===== src/rtl/mem_map_pkg.sv =====
// Shared constants and pipeline tag type for the mapped memory stage.
package mem_map_pkg;

  localparam int DATA_W_DEF   = 24;
  localparam int ADDR_W_DEF   = 18;
  localparam int LOCAL_AW_DEF = 17;

  // Default memory map: image buffer, sine table (ROM, no port B), work RAM.
  localparam int IMAGE_BASE = 0;
  localparam int IMAGE_SIZE = 90000;
  localparam int SIN_BASE   = 90000;
  localparam int SIN_SIZE   = 300;
  localparam int RAM_BASE   = 90300;
  localparam int RAM_SIZE   = 16384;

  // Wide enough for the maximum of 8 regions.
  localparam int TAG_REGION_W = 3;

  typedef struct packed {
    logic                    valid;
    logic                    wb;
    logic                    rd;
    logic                    fault;
    logic [TAG_REGION_W-1:0] region;
  } mem_tag_t;

  // Region index width, never below one bit.
  function automatic int idx_width(input int n);
    return (n > 1) ? $clog2(n) : 1;
  endfunction

endpackage


===== src/rtl/memory_stage_mapped_region_decoder.sv =====
// Combinational address decoder: global address to {hit, region index, local address}.
module region_decoder #(
  parameter int ADDR_W      = 18,
  parameter int LOCAL_AW    = 17,
  parameter int NUM_REGIONS = 3,
  parameter int IDX_W       = 2,
  parameter logic [NUM_REGIONS*ADDR_W-1:0] REGION_BASE = '0,
  parameter logic [NUM_REGIONS*ADDR_W-1:0] REGION_SIZE = '0
) (
  input  logic [ADDR_W-1:0]   addr,
  output logic                hit,
  output logic [IDX_W-1:0]    index,
  output logic [LOCAL_AW-1:0] local_addr
);

  // Scan from the highest index down so the lowest matching region wins.
  always_comb begin
    logic [ADDR_W-1:0] base;
    logic [ADDR_W-1:0] size;
    logic [ADDR_W-1:0] diff;
    logic              in_range;
    hit        = 1'b0;
    index      = '0;
    local_addr = '0;
    base       = '0;
    size       = '0;
    diff       = '0;
    in_range   = 1'b0;
    for (int i = NUM_REGIONS - 1; i >= 0; i--) begin
      base     = REGION_BASE[i*ADDR_W +: ADDR_W];
      size     = REGION_SIZE[i*ADDR_W +: ADDR_W];
      // One extra bit so base+size cannot wrap at the top of the map.
      in_range = ({1'b0, addr} >= {1'b0, base}) &&
                 ({1'b0, addr} <  ({1'b0, base} + {1'b0, size}));
      diff       = addr - base;
      hit        = hit | in_range;
      index      = in_range ? IDX_W'(i) : index;
      local_addr = in_range ? diff[LOCAL_AW-1:0] : local_addr;
    end
  end

endmodule


===== src/rtl/memory_stage_mapped.sv =====
// Memory stage: decodes port A loads/stores and a port B read stream onto
// per-region memory macros, and realigns results with the macro read latency.
module memory_stage_mapped
  import mem_map_pkg::*;
#(
  parameter int DATA_W      = DATA_W_DEF,
  parameter int ADDR_W      = ADDR_W_DEF,
  parameter int LOCAL_AW    = LOCAL_AW_DEF,
  parameter int NUM_REGIONS = 3,
  parameter int RD_LATENCY  = 2,
  parameter logic [NUM_REGIONS*ADDR_W-1:0] REGION_BASE =
    {ADDR_W'(RAM_BASE), ADDR_W'(SIN_BASE), ADDR_W'(IMAGE_BASE)},
  parameter logic [NUM_REGIONS*ADDR_W-1:0] REGION_SIZE =
    {ADDR_W'(RAM_SIZE), ADDR_W'(SIN_SIZE), ADDR_W'(IMAGE_SIZE)},
  parameter logic [NUM_REGIONS-1:0] REGION_WRITABLE = 3'b100,
  parameter logic [NUM_REGIONS-1:0] REGION_HAS_B    = 3'b101
) (
  input  logic                            clk,
  input  logic                            rst,
  input  logic                            valid_in,
  input  logic                            writeback_enable,
  input  logic                            read_enable,
  input  logic                            write_enable,
  input  logic [DATA_W-1:0]               alu_result,
  input  logic [DATA_W-1:0]               write_data_a,
  output logic                            valid_out,
  output logic                            writeback_enable_out,
  output logic                            read_enable_out,
  output logic [DATA_W-1:0]               result,
  output logic                            fault_a,
  input  logic                            b_req,
  input  logic [ADDR_W-1:0]               b_addr,
  output logic                            b_ready,
  output logic                            b_valid,
  output logic [DATA_W-1:0]               b_data,
  output logic                            b_fault,
  output logic [NUM_REGIONS*LOCAL_AW-1:0] mem_addr_a,
  output logic [NUM_REGIONS-1:0]          mem_rden_a,
  output logic [NUM_REGIONS-1:0]          mem_wren_a,
  output logic [DATA_W-1:0]               mem_wdata_a,
  input  logic [NUM_REGIONS*DATA_W-1:0]   mem_q_a,
  output logic [NUM_REGIONS*LOCAL_AW-1:0] mem_addr_b,
  output logic [NUM_REGIONS-1:0]          mem_rden_b,
  input  logic [NUM_REGIONS*DATA_W-1:0]   mem_q_b
);

  localparam int IDX_W = idx_width(NUM_REGIONS);

  logic                   a_hit;
  logic [IDX_W-1:0]       a_idx;
  logic [LOCAL_AW-1:0]    a_local;
  logic                   b_hit;
  logic [IDX_W-1:0]       b_idx;
  logic [LOCAL_AW-1:0]    b_local;
  logic [NUM_REGIONS-1:0] a_sel;
  logic [NUM_REGIONS-1:0] b_sel;
  logic                   a_op;
  logic                   a_wr;
  logic                   a_rd;
  logic                   a_fault;
  logic                   b_has_port;
  logic                   b_conflict;
  logic                   b_accept;
  mem_tag_t               a_next;
  mem_tag_t               b_next;
  mem_tag_t               a_tag [RD_LATENCY];
  mem_tag_t               b_tag [RD_LATENCY];
  logic [DATA_W-1:0]      a_val [RD_LATENCY];
  mem_tag_t               a_last;
  mem_tag_t               b_last;
  logic [DATA_W-1:0]      a_q;
  logic [DATA_W-1:0]      b_q;
  logic                   b_tag_unused;

  region_decoder #(
    .ADDR_W(ADDR_W), .LOCAL_AW(LOCAL_AW), .NUM_REGIONS(NUM_REGIONS), .IDX_W(IDX_W),
    .REGION_BASE(REGION_BASE), .REGION_SIZE(REGION_SIZE)
  ) u_dec_a (
    .addr(alu_result[ADDR_W-1:0]), .hit(a_hit), .index(a_idx), .local_addr(a_local)
  );

  region_decoder #(
    .ADDR_W(ADDR_W), .LOCAL_AW(LOCAL_AW), .NUM_REGIONS(NUM_REGIONS), .IDX_W(IDX_W),
    .REGION_BASE(REGION_BASE), .REGION_SIZE(REGION_SIZE)
  ) u_dec_b (
    .addr(b_addr), .hit(b_hit), .index(b_idx), .local_addr(b_local)
  );

  // Store wins when both read and write are requested.
  assign a_op = valid_in & (read_enable | write_enable);
  assign a_wr = a_op & write_enable;
  assign a_rd = a_op & ~write_enable;

  // One-hot region selects for both ports.
  always_comb begin
    a_sel = '0;
    b_sel = '0;
    for (int i = 0; i < NUM_REGIONS; i++) begin
      a_sel[i] = a_hit & (a_idx == IDX_W'(i));
      b_sel[i] = b_hit & (b_idx == IDX_W'(i));
    end
  end

  assign a_fault    = a_op & (~a_hit | (a_wr & ~(|(a_sel & REGION_WRITABLE))));
  assign b_has_port = |(b_sel & REGION_HAS_B);
  // A region without its own port B borrows port A, so it yields to port A.
  assign b_conflict = a_op & (|(a_sel & b_sel));
  assign b_accept   = ~rst & b_req & (~b_hit | b_has_port | ~b_conflict);
  assign b_ready    = b_accept;

  assign mem_wdata_a = write_data_a;

  // Per-region macro controls; an accepted port B read on a no-B region takes port A.
  always_comb begin
    mem_addr_a = '0;
    mem_addr_b = '0;
    mem_rden_a = '0;
    mem_wren_a = '0;
    mem_rden_b = '0;
    for (int i = 0; i < NUM_REGIONS; i++) begin
      mem_wren_a[i] = ~rst & a_wr & a_sel[i] & REGION_WRITABLE[i];
      mem_rden_a[i] = (~rst & a_rd & a_sel[i]) |
                      (b_accept & b_sel[i] & ~REGION_HAS_B[i]);
      mem_addr_a[i*LOCAL_AW +: LOCAL_AW] =
        (b_accept & b_sel[i] & ~REGION_HAS_B[i]) ? b_local : a_local;
      mem_rden_b[i] = b_accept & b_sel[i] & REGION_HAS_B[i];
      mem_addr_b[i*LOCAL_AW +: LOCAL_AW] = b_local;
    end
  end

  // Tags entering the pipelines; idle cycles shift in zeros so outputs rest at 0.
  always_comb begin
    a_next        = '0;
    a_next.valid  = valid_in;
    a_next.wb     = valid_in & writeback_enable;
    a_next.rd     = a_rd;
    a_next.fault  = a_fault;
    a_next.region = TAG_REGION_W'(a_idx);
    b_next        = '0;
    b_next.valid  = b_accept;
    b_next.wb     = 1'b0;
    b_next.rd     = b_accept & b_hit;
    b_next.fault  = b_accept & ~b_hit;
    b_next.region = TAG_REGION_W'(b_idx);
  end

  // Tag shift registers matching the macro read latency; reset drops in-flight work.
  always_ff @(posedge clk) begin
    if (rst) begin
      for (int k = 0; k < RD_LATENCY; k++) begin
        a_tag[k] <= '0;
        b_tag[k] <= '0;
        a_val[k] <= '0;
      end
    end else begin
      a_tag[0] <= a_next;
      b_tag[0] <= b_next;
      a_val[0] <= valid_in ? alu_result : '0;
      for (int k = 1; k < RD_LATENCY; k++) begin
        a_tag[k] <= a_tag[k-1];
        b_tag[k] <= b_tag[k-1];
        a_val[k] <= a_val[k-1];
      end
    end
  end

  assign a_last       = a_tag[RD_LATENCY-1];
  assign b_last       = b_tag[RD_LATENCY-1];
  assign b_tag_unused = b_last.wb;

  assign valid_out            = a_last.valid;
  assign writeback_enable_out = a_last.wb;
  assign read_enable_out      = a_last.rd;
  assign fault_a              = a_last.fault;
  assign b_valid              = b_last.valid;
  assign b_fault              = b_last.fault;

  // Pick returning macro data for the tagged regions.
  always_comb begin
    a_q = '0;
    b_q = '0;
    for (int i = 0; i < NUM_REGIONS; i++) begin
      a_q = (a_last.region == TAG_REGION_W'(i)) ? mem_q_a[i*DATA_W +: DATA_W] : a_q;
      b_q = (b_last.region == TAG_REGION_W'(i)) ?
            (REGION_HAS_B[i] ? mem_q_b[i*DATA_W +: DATA_W] : mem_q_a[i*DATA_W +: DATA_W]) :
            b_q;
    end
  end

  assign result = ~a_last.rd   ? a_val[RD_LATENCY-1] :
                  a_last.fault ? '0 : a_q;
  assign b_data = b_last.rd ? b_q : '0;

endmodule


===== config.mk =====
export PLATFORM = ihp-sg13g2
export DESIGN_NAME = memory_stage_mapped
export DESIGN_NICKNAME = d
export VERILOG_FILES = /design/src/rtl/mem_map_pkg.sv /design/src/rtl/memory_stage_mapped_region_decoder.sv /design/src/rtl/memory_stage_mapped.sv
export SDC_FILE = /design/constraint.sdc
export NUM_CORES = 1
export LEC_CHECK = 0
export ABC_CLOCK_PERIOD_IN_PS = 3100
export BUFFER_PORTS_ARGS = -buffer_cell sg13g2_buf_4
export CORE_MARGIN = 30
export CORE_UTILIZATION = 35
export DETAILED_ROUTE_END_ITERATION = 10
export GPL_ROUTABILITY_DRIVEN = 0
export PLACE_DENSITY = 0.74
export SETUP_SLACK_MARGIN = 0.2
export SLEW_MARGIN = 10
export SYNTH_ARGS = -nofsm -noshare
export SYNTH_HDL_FRONTEND = slang
export SYNTH_SLANG_ARGS = --single-unit

===== constraint.sdc =====
create_clock -name clk -period 3.1 [get_ports clk]
set_clock_uncertainty 0.05 [all_clocks]
set_input_delay 0.31 -clock clk [delete_from_list [all_inputs] [get_ports clk]]
set_output_delay 0.31 -clock clk [all_outputs]
set_load 0.05 [all_outputs]

## Yosys cells after proc, flatten, opt, wreduce, memory -nomap -nowiden

Memories as Yosys holds them, arrays and structs flattened.
Cells that the tools add are included.
W data, S select, Z words.

| storage, ports and cells | value |
|---|---|
| memories kept | 3 |
| output and inout bits | 190 |
| ROM bits | 0 |
| register bits | 0 |
| logic and storage cells | 115 |
| input bits | 217 |
| latch bits | 0 |
| bits in writable memories | 76 |

Memory list:

| memory | depth | bits a word | read ports | clocked after Yosys merged registers in | write ports | RTL line | RTL |
|---|---|---|---|---|---|---|---|
| a_val | 2 | 24 | 2 | 0 | 2 | memory_stage_mapped.sv:68 | `logic [DATA_W-1:0] a_val [RD_LATENCY];` |
| a_tag | 2 | 7 | 2 | 0 | 2 | memory_stage_mapped.sv:66 | `mem_tag_t a_tag [RD_LATENCY];` |
| b_tag | 2 | 7 | 2 | 0 | 2 | memory_stage_mapped.sv:67 | `mem_tag_t b_tag [RD_LATENCY];` |

| cells by class | value |
|---|---|
| reductions and logical operators | 10 |
| multipliers | 0 |
| mux-type cells | 32 |
| eq/ne operators | 8 |
| shift-type cells | 0 |
| $lt $le $gt $ge | 10 |
| bitwise logic cells | 48 |
| div/mod/pow operators | 0 |
| add/subtract/negate cells | 4 |

Operators with widths:

| kind | count |
|---|---|
| $mux W24 | 12 |
| $mux W17 | 7 |
| $lt A18 B17 Y1 const B | 6 |
| $ge A18 B17 Y1 const B | 4 |
| $sub A17 B17 Y17 const B | 4 |
| $mux W7 | 4 |
| $and A1 B1 Y1 | 26 |
| $or A1 B1 Y1 | 15 |
| $mux W2 | 6 |
| $eq A3 B1 Y1 const B | 2 |
| $eq A3 B2 Y1 const B | 2 |
| $logic_not A3 Y1 | 2 |
| $not A1 Y1 | 6 |
| $eq A2 B1 Y1 const B | 2 |
| $eq A2 B2 Y1 const B | 2 |
| $logic_and A1 B1 Y1 | 4 |
| $logic_not A2 Y1 | 2 |
| $and A3 B3 Y3 | 1 |
| $mux W1 | 3 |
| $reduce_or A3 Y1 | 1 |
| $reduce_or A2 Y1 | 1 |

## Longest topological paths before layout

Gate-level depths: netlist of run 1.

| depth | value |
|---|---|
| depth in word-level cells | 15 |
| mapped depth | 13 |
| depth with buffers taken out | 9 |

## Hierarchy

From an unflattened synthesis of run 1, not the netlist that was laid out.

| second synthesis, totals | value |
|---|---|
| cell total of the unflattened synthesis | 675 |
| area, all modules | 9585.0 um^2 |

Modules (own cells, without submodules):

| module | area an instance (um^2) | seq. area each (um^2) | times used | cells each |
|---|---|---|---|---|
| memory_stage_mapped | 7575.1 | 3429.2 | 1 | 469 |
| region_decoder | 1005.0 | 0.0 | 2 | 103 |

## Worst setup path before layout of run 1

Ideal clock, no wire load.

| timing path | value |
|---|---|
| kind | input port to output port |
| from | input port alu_result[9] |
| to | output port mem_addr_a[29] |
| path slack | 0.701 ns |
| data required time | 2.740 ns |
| path buffers | 2 |
| arrival | 2.039 ns |
| cell stages on the path | 9 |
| cells stage by stage | buf_8 -> nor4_2 -> and4_1 -> a221oi_1 -> a21oi_2 -> buf_8 -> a21oi_1 -> o21ai_1 -> and2_1 |

| on the way | value |
|---|---|
| elaborated cells on any way between the ends | 31 |
| classes of those cells | 2 x add/sub; 5 x order compare; 2 x eq/ne; 7 x mux; 11 x bitwise; 4 x reduce/logical |

RTL lines:

| what | RTL line | RTL |
|---|---|---|
| start, declared | memory_stage_mapped.sv:24 | `input logic [DATA_W-1:0] alu_result,` |
| $ge A18 B17 Y1 / $lt A18 B17 Y1 (equally long branches) | memory_stage_mapped_region_decoder.sv:33, memory_stage_mapped_region_decoder.sv:34 |  |
| $logic_and A1 B1 Y1 | memory_stage_mapped_region_decoder.sv:33 | `in_range = ({1'b0, addr} >= {1'b0, base}) &&` |
| $mux W17 (2 in a row) | memory_stage_mapped_region_decoder.sv:38 | `local_addr = in_range ? diff[LOCAL_AW-1:0] : local_addr;` |
| $mux W17 (*) | memory_stage_mapped_region_decoder.sv:38 |  |
| named net mem_addr_a[12] | memory_stage_mapped.sv:37 | `output logic [NUM_REGIONS*LOCAL_AW-1:0] mem_addr_a,` |
| $mux W17 (*) | memory_stage_mapped.sv:125 | `(b_accept & b_sel[i] & ~REGION_HAS_B[i]) ? b_local : a_local;` |
| end, declared | memory_stage_mapped.sv:37 |  |

Mark *: on every way through the listed nets, which the timed path passes. The rest lies on a longest branch.

## Worst setup path in the final report of run 1

| timing path | value |
|---|---|
| from | input port alu_result[2] |
| to | output port mem_addr_a[19] |

| on the way | value |
|---|---|
| word-level cells in the longest chain between the ends | 15 |
| elaborated cells on any way between the ends | 31 |
| classes of those cells | 2 x add/sub; 5 x order compare; 2 x eq/ne; 7 x mux; 11 x bitwise; 4 x reduce/logical |

Ends and longest elaborated chain:

| what | RTL line | RTL |
|---|---|---|
| $ge A18 B17 Y1 / $lt A18 B17 Y1 (equally long branches) | memory_stage_mapped_region_decoder.sv:33, memory_stage_mapped_region_decoder.sv:34 |  |
| $logic_and A1 B1 Y1 | memory_stage_mapped_region_decoder.sv:33 |  |
| $mux W2 (3 in a row) | memory_stage_mapped_region_decoder.sv:37 | `index = in_range ? IDX_W'(i) : index;` |
| $eq A2 B1 Y1 (tied with other cells) | memory_stage_mapped.sv:99 | `a_sel[i] = a_hit & (a_idx == IDX_W'(i));` |
| $and A1 B1 Y1 | memory_stage_mapped.sv:99 |  |
| $and A3 B3 Y3 | memory_stage_mapped.sv:107 | `assign b_conflict = a_op & (\|(a_sel & b_sel));` |
| $reduce_or A3 Y1 | memory_stage_mapped.sv:107 |  |
| $and A1 B1 Y1 | memory_stage_mapped.sv:107 |  |
| $not A1 Y1 | memory_stage_mapped.sv:108 | `assign b_accept = ~rst & b_req & (~b_hit \| b_has_port \| ~b_conflict);` |
| $or A1 B1 Y1 | memory_stage_mapped.sv:108 |  |
| $and A1 B1 Y1 | memory_stage_mapped.sv:108 |  |
| $and A1 B1 Y1 | n/a |  |
| $mux W17 (*) | memory_stage_mapped.sv:125 |  |

Mark *: on every way between the ends. The rest lies on a longest branch, timed or not.

==> results of run 1 <==
[flip-flops by register name (all words and copies together), names as in the netlist]
name / cells
a_tag: 12
a_val: 48
b_tag: 10
[stage by stage]
step           area, sq um  util (%)  hold slack, ns  power (W)  cells
4_1_cts              15300      54.2          0.0934    0.00301   1059
3_3_place_gp         14500      51.4           0.198    0.00191   1032
3_5_place_dp         14500      51.4           0.198    0.00192   1032
2_1_floorplan        10600         -           0.196    0.00168    799
5_1_grt              15300      54.2          0.0705    0.00308   1059
6_report             15300      54.2           0.115    0.00298   1059
[layout make-up]
cell class              instances  area share [%]
multi-input cells             490            34.4
repair buffers                376            33.6
flip-flops and latches         70            22.4
clock buffers                  17            4.90
tie cells                      73            3.47
inverters                      23           0.867
clock inverters                10           0.356
[Yosys cell counts (3+ instances only)]
| master | count |
|---|---|
| a21o_1 | 8 |
| a21oi_1 | 23 |
| a221oi_1 | 14 |
| a22oi_1 | 60 |
| and2_1 | 47 |
| and3_1 | 6 |
| and4_1 | 6 |
| buf_1 | 118 |
| buf_2 | 7 |
| buf_4 | 6 |
| buf_8 | 12 |
| dfrbpq_1 | 70 |
| inv_1 | 21 |
| mux2_1 | 59 |
| nand2_1 | 22 |
| nand2b_1 | 40 |
| nand3_1 | 9 |
| nand3b_1 | 5 |
| nand4_1 | 6 |
| nor2_1 | 35 |
| nor2b_1 | 72 |
| nor3_1 | 13 |
| nor4_1 | 3 |
| o21ai_1 | 46 |
| or2_1 | 5 |
[cells by family after synthesis]
kind of cell           Yosys count  synth area share [%]
flip-flops                      70                  33.9
other                            2                 0.143
AND/OR/NAND/NOR                277                  25.2
multiplexers                    60                  10.8
buffers and inverters          166                  14.1
AO/OA/AOI/OAI                  153                  15.9
[path summary, 6_finish.rpt]
check | startpoint | to | slack (ns)
worst min-delay path | alu_result[19] | a_val[0][19] | 0.11
worst min register to register | a_val[0][6] | a_val[0][30] | 0.21
worst max register to register | a_val[0][13] | a_val[0][37] | 2.65
worst max-delay path | alu_result[2] | mem_addr_a[19] | 0.51
[report_power, final]
group / total, W / switching (W) / internal [W]
logic: 0.000647 / 0.000366 / 0.000281
clock network: 0.00108 / 0.000296 / 0.000780
registers: 0.00126 / 0.00000403 / 0.00125
[per-layer routing]
metal,track usage [%],vias up,share of wire (%),wire (microns)
Metal4,0.134,2,2.2,751
Metal1,-,3065,-,-
Metal3,15.2,137,54,18000
Metal5,0,-,0.087,29
Metal2,16.9,2553,44,14600
==> flow_summary.ini, run 1 <==
[global_route]
grt_pass1_vias = 5962
grt_pass1_wl_microns = 46100
gr-usage-all-layers_pct = 8.03
grt_antenna_before_repair = 0
grt_max_degree = 17
grt-ovfl-total = 0

[setup_path]
worstPathRequired_ns = 2.74
startpoint_type = input port
critPathKind = input port to output port
critPathCaptureType = output port
crit_chain = buf_4 > and4_1 > o21ai_1 > and4_1 > or2_1 > nand3_1 > nand2b_2 > inv_4 > nand2_2 > buf_1 > mux2_1 > buf_4
cp_slowest_cell = o21ai_1
crit_fanout = 8
crit_cells = 12
arrival_ns = 2.23
rr_worst_depth = 1
cp_num_buf_inv = 4
critical_path.top_delay_family = simple AND/OR/NAND/NOR gates
critPathMaxStageDelay_ns = 0.32

[pwr]
p_per_area_nw_per_um2 = 195
vdd_drop_max_uv = 7720
leakagePower_nw = 936

[job]
cap_violations = 0

[finish]
num_antenna_cells = 0
final_common_cell = buf_4
layout-drive-gt1-share_pct = 33.8
ff_latch_area_sq_um = 3430
fin_nets = 1268
fillers = 1613
final_cell_mix = buf_4 (331), nor2b_1 (72), dfrbpq_1 (70), tiehi (70), a22oi_1 (60)
multi_input_area_sq_um = 5250
area_growth_pct = 51.0

[floorplan]
start_util_pct = 35.9
ioPinCount = 407
dieArea_sq_um = 52900
fp.dieW_microns = 230
die_h_microns = 230
nWellTaps = 0
row_count = 44
core_area_sq_um = 28200

[clock_tree]
post-cts-setup-buffer-count = 0
cts_tree = built
clk_pin_slew_ns = 0.03
clock-sinks = 70
clkLatencyLatePin_ns = 0.29
cts-resized-gates = 0
numCtsBuffers = 17
cts_root_buf = buf_8
htree_levels = 4
hold_buffers = 0
cts_buffer_depth = 2

[synthesis]
ys_top_cells_by_area = dfrbpq_1 (34%), mux2_1 (11%), buf_1 (8.5%)
syn_avg_cell_area_sq_um = 13.9
yosys_register_bits = 70
ys_seq_area_share_pct = 33.9
synthFlopType = dfrbpq_1
synth_largest_area_cell = dfrbpq_1
ys_types = 37
syn_inst = 728
synth_top_area_share_pct = 33.9
yosys_warnings = 1
synth_area_sq_um = 10100

[status]
status = complete, but fails checks
violations = max-fanout violations

[detailed_routing]
drtAntennaViolNets = 0
drcViolationCount = 0
wl_microns = 33400
via_count = 5757
drt_iter0_drc = 236
routedWlPerCell_microns = 31.5
routed_via_density = 5.44
first_pass_iters = 4

[timing]
fin_ws_ns = 0.505
period_share_pct = 83.7
setup_viol = 0
finalHoldViolations = 0
maxSlewHeadroom_pct = 85.2
drv_fanout = 1
period_needed_ns = 2.59
rsz0062_at_grt = false
max_freq_mhz = 385
setup-tns-final_ns = 0
report.final.slew_viol_count = 0
worst_pin_slew_ns = 0.371

[min_path]
hp-class = input port to register
worstHoldPathCells = 2

[placement]
port_buffers = 331
place.detailed.hpwl_microns = 29900
place_ws_ns = 0.493
Power figures use the tool's default switching activity.
==> inputs of run 2 (changes only) <==
- ABC_CLOCK_PERIOD_IN_PS: 3100 -> 2450
- clock period: 3.1 -> 2.45 ns (I/O delays scaled with it)
==> run 2 against run 1 <==
First-iteration DRC count rose by 9.7%. Worst hold slack got worse by 0.063 ns. Critical endpoint unchanged. Sequential cell count did not move. The flow still finishes with violations (max-fanout violations). Die area did not move. Non-clock buffer count rose by 10. Final cell count rose by 0.94%. Clock power rose by 27%. Via count fell by 0.68%. Combinational power rose by 27%. Global-route usage barely moved.
==> flow_summary.ini, run 2 (synthesis results as in run 1) <==
[job]
cap_violations = 0

[finish]
final_cell_mix = buf_4 (332), nor2b_1 (72), dfrbpq_1 (70), tiehi (70), a22oi_1 (60)
fillers = 1608
largestRegisters = a_val: 48 flops, a_tag: 12 flops, b_tag: 10 flops
final_common_cell = buf_4
layout-drive-gt1-share_pct = 34.1
num_antenna_cells = 0
top_register = a_val
fin_nets = 1278
final_area_sq_um = 15400
final_util_pct = 54.6
area_growth_pct = 52.0
largest_register_ffs = 48

[setup_path]
crit_chain = buf_4 > nor2b_1 > and2_1 > and4_1 > or2_1 > nand3_1 > nand2b_2 > inv_4 > nand2_2 > buf_1 > mux2_1 > buf_4
cp_slowest_cell = mux2_1
crit_cells = 12
timing.rr.start = a_tag[0][1]
path_common_cell = buf_4
setup.worst_path.end = mem_addr_a[19]
r2r_setup_slack_ns = 1.97
critPathMaxStageDelay_ns = 0.20
crit_fanout = 7
cp_num_buf_inv = 4
startpoint_type = input port
rr_worst_depth = 1
rr_endpoint = a_tag[0][8]
worstPathRequired_ns = 2.15
critical_path.top_delay_family = simple AND/OR/NAND/NOR gates
arrival_ns = 1.84
critPathCaptureType = output port
setup.worst_path.start = alu_result[14]
critPathKind = input port to output port

[pwr]
leakagePower_nw = 929
p_switching_w = 0.000855
vdd_drop_max_uv = 4170
power.share.clock_pct = 36.2
power.internal_w = 0.00293
p_seq_share_pct = 42.0
p_sw_share_pct = 22.6
p_comb_share_pct = 21.7
p_per_area_nw_per_um2 = 246

[timing]
rsz0062_at_grt = false
finalHoldViolations = 0
fin_ws_ns = 0.315
period_needed_ns = 2.14
max_freq_mhz = 468
drv_fanout = 1
report.final.slew_viol_count = 0
worst_pin_slew_ns = 0.343
period_share_pct = 87.2
setup_viol = 0
maxSlewHeadroom_pct = 86.3
setup-tns-final_ns = 0

[detailed_routing]
routed_via_density = 5.35
first_pass_iters = 4
routedWlPerCell_microns = 31.5
wl_metal3_microns = 18100
via_count = 5718
drt_iter0_drc = 259
drcViolationCount = 0
wl_microns = 33600
drtAntennaViolNets = 0
metal4_length_microns = 791
highest_layer = Metal5
wl_metal2_microns = 14800

[placement]
port_buffers = 331
place.detailed.hpwl_microns = 29900
place_ws_ns = 0.255
placed_area_sq_um = 14500

[global_route]
gr-usage-all-layers_pct = 8.00
grt-ovfl-total = 0
grt_pass1_vias = 5929
grt_pass1_wl_microns = 45500
grt_antenna_before_repair = 0
grt_max_degree = 17

[min_path]
hp-class = input port to register
hold_start = alu_result[20]

[clock_tree]
htree_levels = 4
cts_buffer_depth = 2
hold_buffers = 0
clkLatencyLatePin_ns = 0.29
cts_tree = built
cts_root_buf = buf_8
clock-sinks = 70
numCtsBuffers = 17
clk_pin_slew_ns = 0.03

[floorplan]
row_count = 44
nWellTaps = 0
die_h_microns = 230
fp.dieW_microns = 230
start_util_pct = 35.9
core_area_sq_um = 28200
ioPinCount = 407
dieArea_sq_um = 52900

[status]
violations = max-fanout violations
status = complete, but fails checks
[run 2: cell count changes in the layout (fill, tap and decap cells not counted)]
| cell | previous run | this run |
|---|---|---|
| buf_1 | 45 | 51 |
| buf_2 | 0 | 3 |
| a21oi_1 | 23 | 22 |
| a21oi_2 | 2 | 3 |
| and2_1 | 47 | 46 |
| and2_2 | 0 | 1 |
| buf_4 | 331 | 332 |
| nor3_1 | 13 | 12 |
| nor3_2 | 0 | 1 |
[run 2: per-stage QoR]
stage	hold slack, ns	instances	total power [W]
final	0.0522	1069	0.00379
after floorplan	0.196	799	0.00213
after global placement	0.198	1036	0.00242
after detailed placement	0.198	1036	0.00243
after CTS	0.0391	1063	0.00382
after global routing	0.0312	1069	0.00391
[run 2: worst min path at each step]
stage,endpoint,cells past startpoint
6_report,a_val[0][20],2
5_1_grt,a_val[0][23],2
4_1_cts,a_val[0][23],2
3_5_place_dp,a_val[0][42],1
3_3_place_gp,a_tag[0][13],1
2_1_floorplan,a_tag[0][10],1
[run 2: area by class of cell]
cell class,count,area [sq um],share of cell area [%]
Multi-Input combinational cell,490,5270,34.3
Timing Repair Buffer,386,5220,33.9
Sequential cell,70,3430,22.3
Clock buffer,17,749,4.87
Tie cell,73,530,3.44
Inverter,23,132,0.861
Clock inverter,10,54.4,0.354
[run 2: power groups by stage]
stage	Sequential [W]	Clock, W	Combinational (W)
CTS	0.00159	0.00140	0.000823
global route	0.00159	0.00144	0.000870
floorplan	0.00161	0	0.000519
global placement	0.00161	0	0.000813
finish	0.00159	0.00137	0.000823
detailed placement	0.00161	0	0.000820
[run 2: layer usage]
layer | global-route usage, % | vias to the layer above
Metal1 | - | 3081
Metal2 | 16.9 | 2530
Metal3 | 15.2 | 104
Metal4 | 0 | 3
Metal5 | 0 | -
[run 2: what timing repair did]
item	CTS	global route
setup endpoints to repair	0	7
setup buffers	0	6
gates resized for setup	0	2
==> inputs of run 3 (changes only) <==
- ABC_CLOCK_PERIOD_IN_PS: 2450 -> 2600
- clock period: 2.45 -> 2.6 ns (I/O delays scaled with it)
==> run 3 against run 2 <==
Die area unchanged. Critical path depth decreased by 2. Utilization down 0.12 points. Wire length is 0.29% lower. Worst hold slack improved by 0.0065 ns. The flow still finishes with violations (max-fanout violations). Highest routed layer is now Metal4. Non-clock buffer count shrank 2. Sequential power shrank 6%. Critical path type unchanged. Design area shrank 0.21%.
==> flow_summary.ini, run 3 (synthesis results as in run 1) <==
[finish]
final_util_pct = 54.5
largest_register_ffs = 48
fin_nets = 1276
top_register = a_val
layout-drive-gt1-share_pct = 33.7
num_antenna_cells = 0
multi_input_area_sq_um = 5250
area_growth_pct = 51.6
final_common_cell = buf_4
largestRegisters = a_val: 48 flops, a_tag: 12 flops, b_tag: 10 flops
final_cell_mix = buf_4 (332), nor2b_1 (72), dfrbpq_1 (70), tiehi (70), a22oi_1 (60)
ff_latch_area_sq_um = 3430
fillers = 1592
final_area_sq_um = 15300

[clock_tree]
clock-sinks = 70
htree_levels = 4
clk_pin_slew_ns = 0.03
cts-resized-gates = 0
cts_root_buf = buf_8
numCtsBuffers = 17
hold_buffers = 0
cts_buffer_depth = 2
clkLatencyLatePin_ns = 0.29
post-cts-setup-buffer-count = 0
cts_tree = built

[pwr]
p_switching_w = 0.000799
p_seq_share_pct = 42.1
power.share.clock_pct = 36.1
leakagePower_nw = 936
p_sw_share_pct = 22.4
p_per_area_nw_per_um2 = 232
p_comb_share_pct = 21.8
finalPower_w = 0.00356
vdd_drop_max_uv = 7820
power.internal_w = 0.00276

[floorplan]
ioPinCount = 407
row_count = 44
start_util_pct = 35.9
core_area_sq_um = 28200
nWellTaps = 0
fp.dieW_microns = 230
die_h_microns = 230
dieArea_sq_um = 52900

[setup_path]
r2r_setup_slack_ns = 2.14
critPathCaptureType = output port
worstPathRequired_ns = 2.29
crit_fanout = 8
critPathKind = input port to output port
crit_chain = buf_4 > buf_1 > nor3_1 > nor2_1 > nand3_1 > o21ai_1 > nand2_2 > buf_4 > mux2_1 > buf_4
crit_cells = 10
timing.rr.start = a_val[0][19]
startpoint_type = input port
arrival_ns = 1.95
cp_num_buf_inv = 4
setup.worst_path.start = b_addr[5]
cp_slowest_cell = o21ai_1
critical_path.top_delay_family = simple AND/OR/NAND/NOR gates
critPathMaxStageDelay_ns = 0.33
rr_endpoint = a_val[0][43]
path_common_cell = buf_4
setup.worst_path.end = mem_addr_a[19]
rr_worst_depth = 1

[timing]
rsz0062_at_grt = true
report.final.slew_viol_count = 0
worst_pin_slew_ns = 0.372
period_needed_ns = 2.26
max_freq_mhz = 442
maxSlewHeadroom_pct = 85.2
setup_viol = 0
finalHoldViolations = 0
drv_fanout = 1
period_share_pct = 87.0
fin_ws_ns = 0.337
setup-tns-final_ns = 0

[placement]
place_ws_ns = 0.346
port_buffers = 331
place.detailed.hpwl_microns = 30000
placed_area_sq_um = 14500

[detailed_routing]
via_count = 5709
wl_metal2_microns = 15300
metal4_length_microns = 375
wl_metal3_microns = 17900
drcViolationCount = 0
drt_iter0_drc = 252
wl_microns = 33500
first_pass_iters = 4
drtAntennaViolNets = 0
routedWlPerCell_microns = 31.4
routed_via_density = 5.35

[global_route]
grt_pass1_vias = 6034
gr-usage-all-layers_pct = 8.08
grt_antenna_before_repair = 0
grt-ovfl-total = 0
grt_max_degree = 17
grt_pass1_wl_microns = 46400

[job]
cap_violations = 0

[status]
violations = max-fanout violations
status = complete, but fails checks

[min_path]
hp-class = input port to register
==> run 3: changes by cell type in the layout (fill, tap and decap cells not counted) <==
| cell | previous run | this run |
|---|---|---|
| and2_1 | 46 | 47 |
| a21oi_1 | 22 | 23 |
| nor3_2 | 1 | 0 |
| and2_2 | 1 | 0 |
| a21oi_2 | 3 | 2 |
| buf_2 | 3 | 1 |
| nor3_1 | 12 | 13 |
==> run 3: routing by layer <==
| layer | track usage, % | vias to the layer above | share of wire [%] |
|---|---|---|---|
| Metal1 | - | 3065 | - |
| Metal2 | 17.4 | 2563 | 46 |
| Metal3 | 15.1 | 81 | 53 |
| Metal4 | 0.0168 | 0 | 1.1 |
| Metal5 | 0 | - | 0 |
==> run 3: worst min path at each step <==
stage                          start  slack, ns            to  cells past startpoint
detailed placement      a_val[0][18]       0.20  a_val[0][42]                      1
CTS                   alu_result[18]       0.05  a_val[0][18]                      2
global placement        a_val[0][20]       0.20  a_val[0][44]                      1
floorplan                a_tag[0][3]       0.20  a_tag[0][10]                      1
finish              writeback_enable       0.06   a_tag[0][5]                      2
global route          alu_result[18]       0.02  a_val[0][18]                      2
==> run 3: power by group through the flow <==
stage	registers (W)	logic [W]	clock network [W]
floorplan	0.00152	0.000489	0
global placement	0.00151	0.000766	0
detailed placement	0.00151	0.000774	0
CTS	0.00150	0.000776	0.00131
global route	0.00150	0.000821	0.00136
finish	0.00150	0.000775	0.00129
==> run 3: cell type report <==
class / instances / area share (%)
flip-flops and latches: 70 / 22.3
clock buffers: 17 / 4.88
multi-input cells: 490 / 34.2
inverters: 23 / 0.863
clock inverters: 10 / 0.355
repair buffers: 384 / 33.9
tie cells: 73 / 3.45
==> run 3: stage by stage <==
stage	hold WS [ns]	std cells
CTS	0.0509	1063
detailed placement	0.198	1036
floorplan	0.196	799
finish	0.0587	1067
global route	0.0236	1067
global placement	0.198	1036
